## src/rtl/ram_master_port_if.sv

```systemverilog
// ---------------------------------------------------------------------------
// ram_master_port_if
// Groups the CPU request/response handshake and the word-RAM port of
// ram_master_port into one bundle.
//   CPU side : reqValid, reqReady, reqWrite, reqSize, reqSigned, reqAddr,
//              reqWdata, respValid, respError, respRdata
//   RAM side : memRead, memWrite, memBwe, memAddress, memDataIn,
//              memReadValid, memDataOut
// modport master : the controller (drives strobes and responses)
// modport slave  : the environment (CPU data path plus RAM)
// ---------------------------------------------------------------------------
interface ram_master_port_if #(
   parameter int ADDR_WIDTH = 14
);
   logic                  reqValid;
   logic                  reqReady;
   logic                  reqWrite;
   logic [1:0]            reqSize;
   logic                  reqSigned;
   logic [ADDR_WIDTH-1:0] reqAddr;
   logic [31:0]           reqWdata;
   logic                  respValid;
   logic                  respError;
   logic [31:0]           respRdata;
   logic                  memRead;
   logic                  memWrite;
   logic [3:0]            memBwe;
   logic [ADDR_WIDTH-3:0] memAddress;
   logic [31:0]           memDataIn;
   logic                  memReadValid;
   logic [31:0]           memDataOut;

   modport master (
      input  reqValid, reqWrite, reqSize, reqSigned, reqAddr, reqWdata,
      input  memReadValid, memDataOut,
      output reqReady, respValid, respError, respRdata,
      output memRead, memWrite, memBwe, memAddress, memDataIn
   );

   modport slave (
      output reqValid, reqWrite, reqSize, reqSigned, reqAddr, reqWdata,
      output memReadValid, memDataOut,
      input  reqReady, respValid, respError, respRdata,
      input  memRead, memWrite, memBwe, memAddress, memDataIn
   );
endinterface

```

## src/rtl/ram_master_port.sv

```systemverilog
// ---------------------------------------------------------------------------
// ram_master_port
// Initiator-side controller for the on-chip word RAM. Accepts one byte,
// halfword or word load/store at a time, drives a one-cycle RAM strobe with
// byte enables and lane-replicated write data, waits for read data on loads,
// and returns a one-cycle response with extended load data or an error flag
// (misaligned, illegal size, or read timeout).
// Ports:
//   clk    : system clock
//   reset  : asynchronous active-high reset
//   bus    : ram_master_port_if.master (request, response and RAM signals)
// All outputs are registered.
// ---------------------------------------------------------------------------
module ram_master_port #(
   parameter int ADDR_WIDTH = 14,
   parameter int TIMEOUT    = 15
) (
   input  logic                clk,
   input  logic                reset,
   ram_master_port_if.master   bus
);

   typedef enum logic [1:0] {
      IDLE  = 2'd0,
      ISSUE = 2'd1,
      WAIT  = 2'd2,
      RESP  = 2'd3
   } state_t;

   localparam logic [3:0] TIMEOUT_C = 4'(TIMEOUT);

   // True for size 3 and for half/word requests that are not naturally aligned.
   function automatic logic is_bad_access(input logic [1:0] size, input logic [1:0] offs);
      logic bad;
      case (size)
         2'd0:    bad = 1'b0;
         2'd1:    bad = offs[0];
         2'd2:    bad = (offs != 2'd0);
         default: bad = 1'b1;
      endcase
      return bad;
   endfunction

   function automatic logic [3:0] lane_enables(input logic [1:0] size, input logic [1:0] offs);
      logic [3:0] bwe;
      case (size)
         2'd0:    bwe = 4'b0001 << offs;
         2'd1:    bwe = 4'b0011 << {offs[1], 1'b0};
         default: bwe = 4'b1111;
      endcase
      return bwe;
   endfunction

   // Store data is replicated across lanes so the byte enables alone select it.
   function automatic logic [31:0] lane_data(input logic [1:0] size, input logic [31:0] wdata);
      logic [31:0] d;
      case (size)
         2'd0:    d = {4{wdata[7:0]}};
         2'd1:    d = {2{wdata[15:0]}};
         default: d = wdata;
      endcase
      return d;
   endfunction

   function automatic logic [31:0] extract_load(input logic [31:0] data, input logic [1:0] offs,
                                                input logic [1:0] size, input logic sgn);
      logic [31:0] sh;
      logic [31:0] r;
      sh = data >> {offs, 3'b000};
      case (size)
         2'd0:    r = sgn ? {{24{sh[7]}}, sh[7:0]}   : {24'd0, sh[7:0]};
         2'd1:    r = sgn ? {{16{sh[15]}}, sh[15:0]} : {16'd0, sh[15:0]};
         default: r = sh;
      endcase
      return r;
   endfunction

   state_t      state_r, state_s;
   logic [3:0]  cnt_r, cnt_s, cnt_inc_s;
   logic        hs_s;
   logic        resp_err_s;
   logic [31:0] resp_data_s;

   logic        wr_r;
   logic [1:0]  size_r;
   logic        sgn_r;
   logic [1:0]  offs_r;

   logic                  ready_r;
   logic                  resp_valid_r;
   logic                  resp_err_r;
   logic [31:0]           resp_rdata_r;
   logic                  mem_read_r;
   logic                  mem_write_r;
   logic [3:0]            mem_bwe_r;
   logic [ADDR_WIDTH-3:0] mem_addr_r;
   logic [31:0]           mem_din_r;

   assign hs_s      = (state_r == IDLE) & bus.reqValid;
   assign cnt_inc_s = cnt_r + 4'd1;

   // Next-state, timeout counter and next response values.
   always_comb begin
      state_s     = state_r;
      cnt_s       = cnt_r;
      resp_err_s  = 1'b0;
      resp_data_s = 32'd0;
      case (state_r)
         IDLE: begin
            if (hs_s) begin
               if (is_bad_access(bus.reqSize, bus.reqAddr[1:0])) begin
                  state_s    = RESP;
                  resp_err_s = 1'b1;
               end else begin
                  state_s = ISSUE;
               end
            end else begin
               state_s = IDLE;
            end
         end
         ISSUE: begin
            cnt_s = 4'd0;
            if (wr_r) begin
               state_s = RESP;
            end else begin
               state_s = WAIT;
            end
         end
         WAIT: begin
            if (bus.memReadValid) begin
               state_s     = RESP;
               resp_data_s = extract_load(bus.memDataOut, offs_r, size_r, sgn_r);
            end else if (cnt_inc_s == TIMEOUT_C) begin
               state_s    = RESP;
               resp_err_s = 1'b1;
            end else begin
               cnt_s = cnt_inc_s;
            end
         end
         RESP: begin
            state_s = IDLE;
         end
         default: begin
            state_s = IDLE;
         end
      endcase
   end

   // State and timeout counter registers.
   always_ff @(posedge clk or posedge reset) begin
      if (reset) begin
         state_r <= IDLE;
         cnt_r   <= 4'd0;
      end else begin
         state_r <= state_s;
         cnt_r   <= cnt_s;
      end
   end

   // Request fields needed after the handshake (write flag and load extraction).
   always_ff @(posedge clk or posedge reset) begin
      if (reset) begin
         wr_r   <= 1'b0;
         size_r <= 2'd0;
         sgn_r  <= 1'b0;
         offs_r <= 2'd0;
      end else if (hs_s) begin
         wr_r   <= bus.reqWrite;
         size_r <= bus.reqSize;
         sgn_r  <= bus.reqSigned;
         offs_r <= bus.reqAddr[1:0];
      end
   end

   // RAM port outputs: strobes pulse for the ISSUE cycle, the rest hold.
   always_ff @(posedge clk or posedge reset) begin
      if (reset) begin
         mem_read_r  <= 1'b0;
         mem_write_r <= 1'b0;
         mem_bwe_r   <= 4'd0;
         mem_addr_r  <= '0;
         mem_din_r   <= 32'd0;
      end else if ((state_r == IDLE) && (state_s == ISSUE)) begin
         mem_read_r  <= ~bus.reqWrite;
         mem_write_r <= bus.reqWrite;
         mem_bwe_r   <= lane_enables(bus.reqSize, bus.reqAddr[1:0]);
         mem_addr_r  <= bus.reqAddr[ADDR_WIDTH-1:2];
         mem_din_r   <= lane_data(bus.reqSize, bus.reqWdata);
      end else begin
         mem_read_r  <= 1'b0;
         mem_write_r <= 1'b0;
      end
   end

   // Handshake and response outputs, valid only for the RESP cycle.
   always_ff @(posedge clk or posedge reset) begin
      if (reset) begin
         ready_r      <= 1'b1;
         resp_valid_r <= 1'b0;
         resp_err_r   <= 1'b0;
         resp_rdata_r <= 32'd0;
      end else begin
         ready_r      <= (state_s == IDLE);
         resp_valid_r <= (state_s == RESP);
         resp_err_r   <= resp_err_s;
         resp_rdata_r <= resp_data_s;
      end
   end

   assign bus.reqReady   = ready_r;
   assign bus.respValid  = resp_valid_r;
   assign bus.respError  = resp_err_r;
   assign bus.respRdata  = resp_rdata_r;
   assign bus.memRead    = mem_read_r;
   assign bus.memWrite   = mem_write_r;
   assign bus.memBwe     = mem_bwe_r;
   assign bus.memAddress = mem_addr_r;
   assign bus.memDataIn  = mem_din_r;

endmodule

```

## src/flat_wrapper.sv

```systemverilog
// flat-port wrapper written by rule: the top's interface ports become plain ports
module ram_master_port_flat 
#(
   parameter int ADDR_WIDTH = 14,
   parameter int TIMEOUT    = 15
)
  (clk, reset, bus_reqValid, bus_reqWrite, bus_reqSize, bus_reqSigned, bus_reqAddr, bus_reqWdata, bus_memReadValid, bus_memDataOut, bus_reqReady, bus_respValid, bus_respError, bus_respRdata, bus_memRead, bus_memWrite, bus_memBwe, bus_memAddress, bus_memDataIn);
  ram_master_port_if #(.ADDR_WIDTH(ADDR_WIDTH)) bus_i ();
  input  logic clk;
  input  logic reset;
  input wire logic [$bits(bus_i.reqValid)-1:0] bus_reqValid;
  input wire logic [$bits(bus_i.reqWrite)-1:0] bus_reqWrite;
  input wire logic [$bits(bus_i.reqSize)-1:0] bus_reqSize;
  input wire logic [$bits(bus_i.reqSigned)-1:0] bus_reqSigned;
  input wire logic [$bits(bus_i.reqAddr)-1:0] bus_reqAddr;
  input wire logic [$bits(bus_i.reqWdata)-1:0] bus_reqWdata;
  input wire logic [$bits(bus_i.memReadValid)-1:0] bus_memReadValid;
  input wire logic [$bits(bus_i.memDataOut)-1:0] bus_memDataOut;
  output wire logic [$bits(bus_i.reqReady)-1:0] bus_reqReady;
  output wire logic [$bits(bus_i.respValid)-1:0] bus_respValid;
  output wire logic [$bits(bus_i.respError)-1:0] bus_respError;
  output wire logic [$bits(bus_i.respRdata)-1:0] bus_respRdata;
  output wire logic [$bits(bus_i.memRead)-1:0] bus_memRead;
  output wire logic [$bits(bus_i.memWrite)-1:0] bus_memWrite;
  output wire logic [$bits(bus_i.memBwe)-1:0] bus_memBwe;
  output wire logic [$bits(bus_i.memAddress)-1:0] bus_memAddress;
  output wire logic [$bits(bus_i.memDataIn)-1:0] bus_memDataIn;
  assign bus_i.reqValid = bus_reqValid;
  assign bus_i.reqWrite = bus_reqWrite;
  assign bus_i.reqSize = bus_reqSize;
  assign bus_i.reqSigned = bus_reqSigned;
  assign bus_i.reqAddr = bus_reqAddr;
  assign bus_i.reqWdata = bus_reqWdata;
  assign bus_i.memReadValid = bus_memReadValid;
  assign bus_i.memDataOut = bus_memDataOut;
  assign bus_reqReady = bus_i.reqReady;
  assign bus_respValid = bus_i.respValid;
  assign bus_respError = bus_i.respError;
  assign bus_respRdata = bus_i.respRdata;
  assign bus_memRead = bus_i.memRead;
  assign bus_memWrite = bus_i.memWrite;
  assign bus_memBwe = bus_i.memBwe;
  assign bus_memAddress = bus_i.memAddress;
  assign bus_memDataIn = bus_i.memDataIn;
  ram_master_port #(.ADDR_WIDTH(ADDR_WIDTH), .TIMEOUT(TIMEOUT)) u_core (.clk(clk), .reset(reset), .bus(bus_i));
endmodule
```

## config.mk

```make
export PLATFORM = ihp-sg13g2
export DESIGN_NAME = ram_master_port_flat
export DESIGN_NICKNAME = d
export VERILOG_FILES = /design/src/rtl/ram_master_port_if.sv /design/src/rtl/ram_master_port.sv /design/src/flat_wrapper.sv
export SDC_FILE = /design/constraint.sdc
export NUM_CORES = 1
export LEC_CHECK = 0
export BUFFER_PORTS_ARGS = -buffer_cell sg13g2_buf_1
export CORE_MARGIN = 18
export CORE_UTILIZATION = 39
export DETAILED_ROUTE_END_ITERATION = 10
export GPL_TIMING_DRIVEN = 0
export PLACE_DENSITY_LB_ADDON = 0.05
export SLEW_MARGIN = 10
export SYNTH_ARGS = -nofsm -noshare
export SYNTH_HDL_FRONTEND = slang
export SYNTH_SLANG_ARGS = --single-unit
```

## constraint.sdc

```tcl
create_clock -name clk -period 4.8 [get_ports clk]
set_input_delay 0.96 -clock clk [delete_from_list [all_inputs] [get_ports clk]]
set_output_delay 0.96 -clock clk [all_outputs]
set_load 0.01 [all_outputs]
```

==> flow_metrics.env <==
export IMPL_grt_total_usage=0.0816
export IMPL_pre_cts_slack_ns=2.15
export IMPL_synth_most_common_cell="dfrbpq_1"
export IMPL_synth_cell_types=25
export IMPL_register_area_um2=4750
export IMPL_p_leak_nw=718
export IMPL_via_count=3704
export IMPL_die_w_um=184
export IMPL_synthTopCellsByCount="dfrbpq_1 (97), mux2_1 (94), nand2_1 (31), o21ai_1 (30), a21oi_1 (28)"
export IMPL_pwr_share_seq=0.463
export IMPL_synth_seq_cells=97
export IMPL_clk_latency_ns=0.30
export IMPL_clk_pin_slew_ns=0.03
export IMPL_grtUsagemetal4=0
export IMPL_grt_max_degree=17
export IMPL_io_buffer_count=169
export IMPL_syn_area_um2=8550
export IMPL_setup_ws_ns=2.48
export IMPL_busiest_layer="Metal2"
export IMPL_sw_frac_of_total=0.243
export IMPL_fin_cells=646
export IMPL_firstDrtPassIters=4
export IMPL_cts_sinks=97
export IMPL_synthesis_nets=492
export IMPL_dp_hpwl_um=16600
export IMPL_start_util=0.403
export IMPL_powerDensity_nw_per_um2=325
export IMPL_syn_inst=406
export IMPL_endpoint_kind="register"
export IMPL_cp_start_kind="input port"
export IMPL_io_pins=171
export IMPL_drive_gt1_frac=0.0418
export IMPL_drtAntennaViolNets=0
export IMPL_grt_first_pass_wirelength_um=30000
export IMPL_gp_routability_congestion=0.547
export IMPL_cpLargestDelayFamily="buffers and inverters"
export IMPL_pwr_share_comb=0.322
export IMPL_cts_root_buffer="buf_8"
export IMPL_yosysTopAreaCell="dfrbpq_1"
export IMPL_skew_ns=0.00391
export IMPL_multi_input_area_um2=3310
export IMPL_synth_top_flop_cell="dfrbpq_1"
export IMPL_cts_setup_buffers=0
export IMPL_avgSynthCellArea_um2=21.1
export IMPL_area_growth_pct=27.4
export IMPL_slew_viol_final=0
export IMPL_grt_metal3_usage=0.130
export IMPL_crit_type="in2reg"
export IMPL_cp_required_ns=4.98
export IMPL_cap_violations=0
export IMPL_setup_violations=0
export IMPL_synthDominantCellAreaShare=0.556
export IMPL_hold_class="reg2reg"
export IMPL_fin_crit_sh=0.484
export IMPL_core_area_um2=21200
export IMPL_antenna_found_initial=0
export IMPL_die_area_um2=33900
export IMPL_timing_slew_headroom=0.840
export IMPL_htreeDepth=4
export IMPL_yosys_top_cells_area="dfrbpq_1 (56%), mux2_1 (20%), o21ai_1 (3.2%), a21oi_1 (3.0%), buf_16 (2.7%)"
export IMPL_dp_cells=614
export IMPL_row_count=38
export IMPL_violations="fanout limit"
export IMPL_fin_nets=719
export IMPL_setup_tns_ns=0
export IMPL_intPower_mw=2.68
export IMPL_tap_cells=0
export IMPL_crit_fanout=8
export IMPL_n_antenna_cell=0
export IMPL_drt_total_wl_um=20500
export IMPL_cpPeakStageDelay_ns=0.24
export IMPL_worstMarginPinSlew_ns=0.401
export IMPL_drt_iter0_markers=183
export IMPL_postCtsHoldBufs=0
export IMPL_ys_warn_count=1
export IMPL_cts_tree="built"
export IMPL_cts_buffers=17
export IMPL_drc=0
export IMPL_drv_fanout=1
export IMPL_status="complete, but fails checks"
export IMPL_grt_ovfl_total=0
export IMPL_critPathSlowestCell="buf_1"
export IMPL_use_metal2=0.205
export IMPL_wl_per_cell_um=31.7
export IMPL_crit_buf_inv=6
export IMPL_via_per_inst=5.73
export IMPL_clkPwrFrac=0.215
export IMPL_crit_arrival_ns=2.50
export IMPL_fillers=1198
export IMPL_clk_path_buf_depth=2
export IMPL_power_switching_mw=0.858
export IMPL_die_h_um=184
export IMPL_synth_seq_area_share=0.556
export IMPL_hold_viol_final=0
export IMPL_vdd_drop_max_v=0.00302
export IMPL_period_needed_ns=2.32
export IMPL_cp_common_cell="buf_1"
export IMPL_path_cells="buf_1 -> buf_1 -> buf_1 -> o21ai_1 -> nand2b_1 -> a221oi_1 -> buf_8 -> buf_16 -> buf_1 -> mux2_1"
export IMPL_fmax_ghz=0.431
export IMPL_whs_ns=0.313
export IMPL_rsz0062_at_grt="no"
export IMPL_grt_pass1_vias=4027
export IMPL_cts_resized_gates=0
-- stage by stage --
step | util | total power, mW | area, um^2
floorplan | - | 2.44 | 8550
global placement | 0.461 | 2.76 | 9780
detailed placement | 0.474 | 2.81 | 10100
CTS | 0.513 | 3.58 | 10900
global route | 0.513 | 3.71 | 10900
finish | 0.513 | 3.54 | 10900
-- state kept, by name, summed over array words and instances (netlist names), 2 cells and up --
signal / count
u_core.size_r: 2
u_core.cnt_r: 4
u_core.bus.memBwe: 4
u_core.bus.memDataIn: 32
u_core.bus.memAddress: 12
u_core.state_r: 2
u_core.bus.respRdata: 32
u_core.offs_r: 2
-- placed cells by master, fill, tap and decap left out, types with 13 or more instances in the layout --
cell and n:
o21ai_1 30, mux2_1 94, nor3_1 13, nand2_1 31, nor2_1 22, nor2b_1 24, inv_1 24, a21oi_1 28
buf_1 229, buf_16 21, dfrbpq_1 97
-- power groups by stage --
stage | Combinational [mW] | Sequential (mW) | Clock, mW
floorplan | 0.745 | 1.69 | 0
global placement | 1.11 | 1.65 | 0
detailed placement | 1.16 | 1.65 | 0
CTS | 1.16 | 1.64 | 0.777
global route | 1.24 | 1.66 | 0.809
finish | 1.14 | 1.64 | 0.760
-- routing by layer --
layer / vias up / wire length (um)
Metal1: 1958 / -
Metal2: 1668 / 10700
Metal3: 78 / 9450
Metal4: 0 / 339
Metal5: - / 0
-- logic make-up (layout without fill, tap and decap cells) --
| family | Yosys count | after routing | share of synthesized area |
|---|---|---|---|
| flip-flops | 97 | 97 | 0.556 |
| buffers and inverters | 39 | 279 | 0.0577 |
| XOR/XNOR | 1 | 1 | 0.00170 |
| AND/OR/NAND/NOR | 104 | 104 | 0.101 |
| multiplexers | 96 | 96 | 0.208 |
| AO/OA/AOI/OAI | 69 | 69 | 0.0761 |
-- final timing paths --
check | startpoint | endpoint | slack (ns) | cells after the start
max | bus_reqSize[1] | u_core.bus.memDataIn[10] | 2.48 | 10
min | u_core.bus.memDataIn[18] | u_core.bus.memDataIn[18] | 0.31 | 1
max reg2reg | u_core.state_r[1] | u_core.bus.memDataIn[10] | 2.88 | 9
min reg2reg | u_core.bus.memDataIn[18] | u_core.bus.memDataIn[18] | 0.31 | 1
max in group asynchronous | reset | u_core.bus.memAddress[10] | 3.00 | 5
min in group asynchronous | reset | u_core.bus.respRdata[1] | 1.10 | 3
-- cell type report --
type,instances,share of cell area
Clock buffer,17,0.0688
Multi-Input combinational cell,270,0.304
Buffer,30,0.0408
Clock inverter,15,0.00749
Timing Repair Buffer,208,0.139
Inverter,9,0.00450
Sequential cell,97,0.436
No activity file was read; power rests on OpenSTA's default activity.
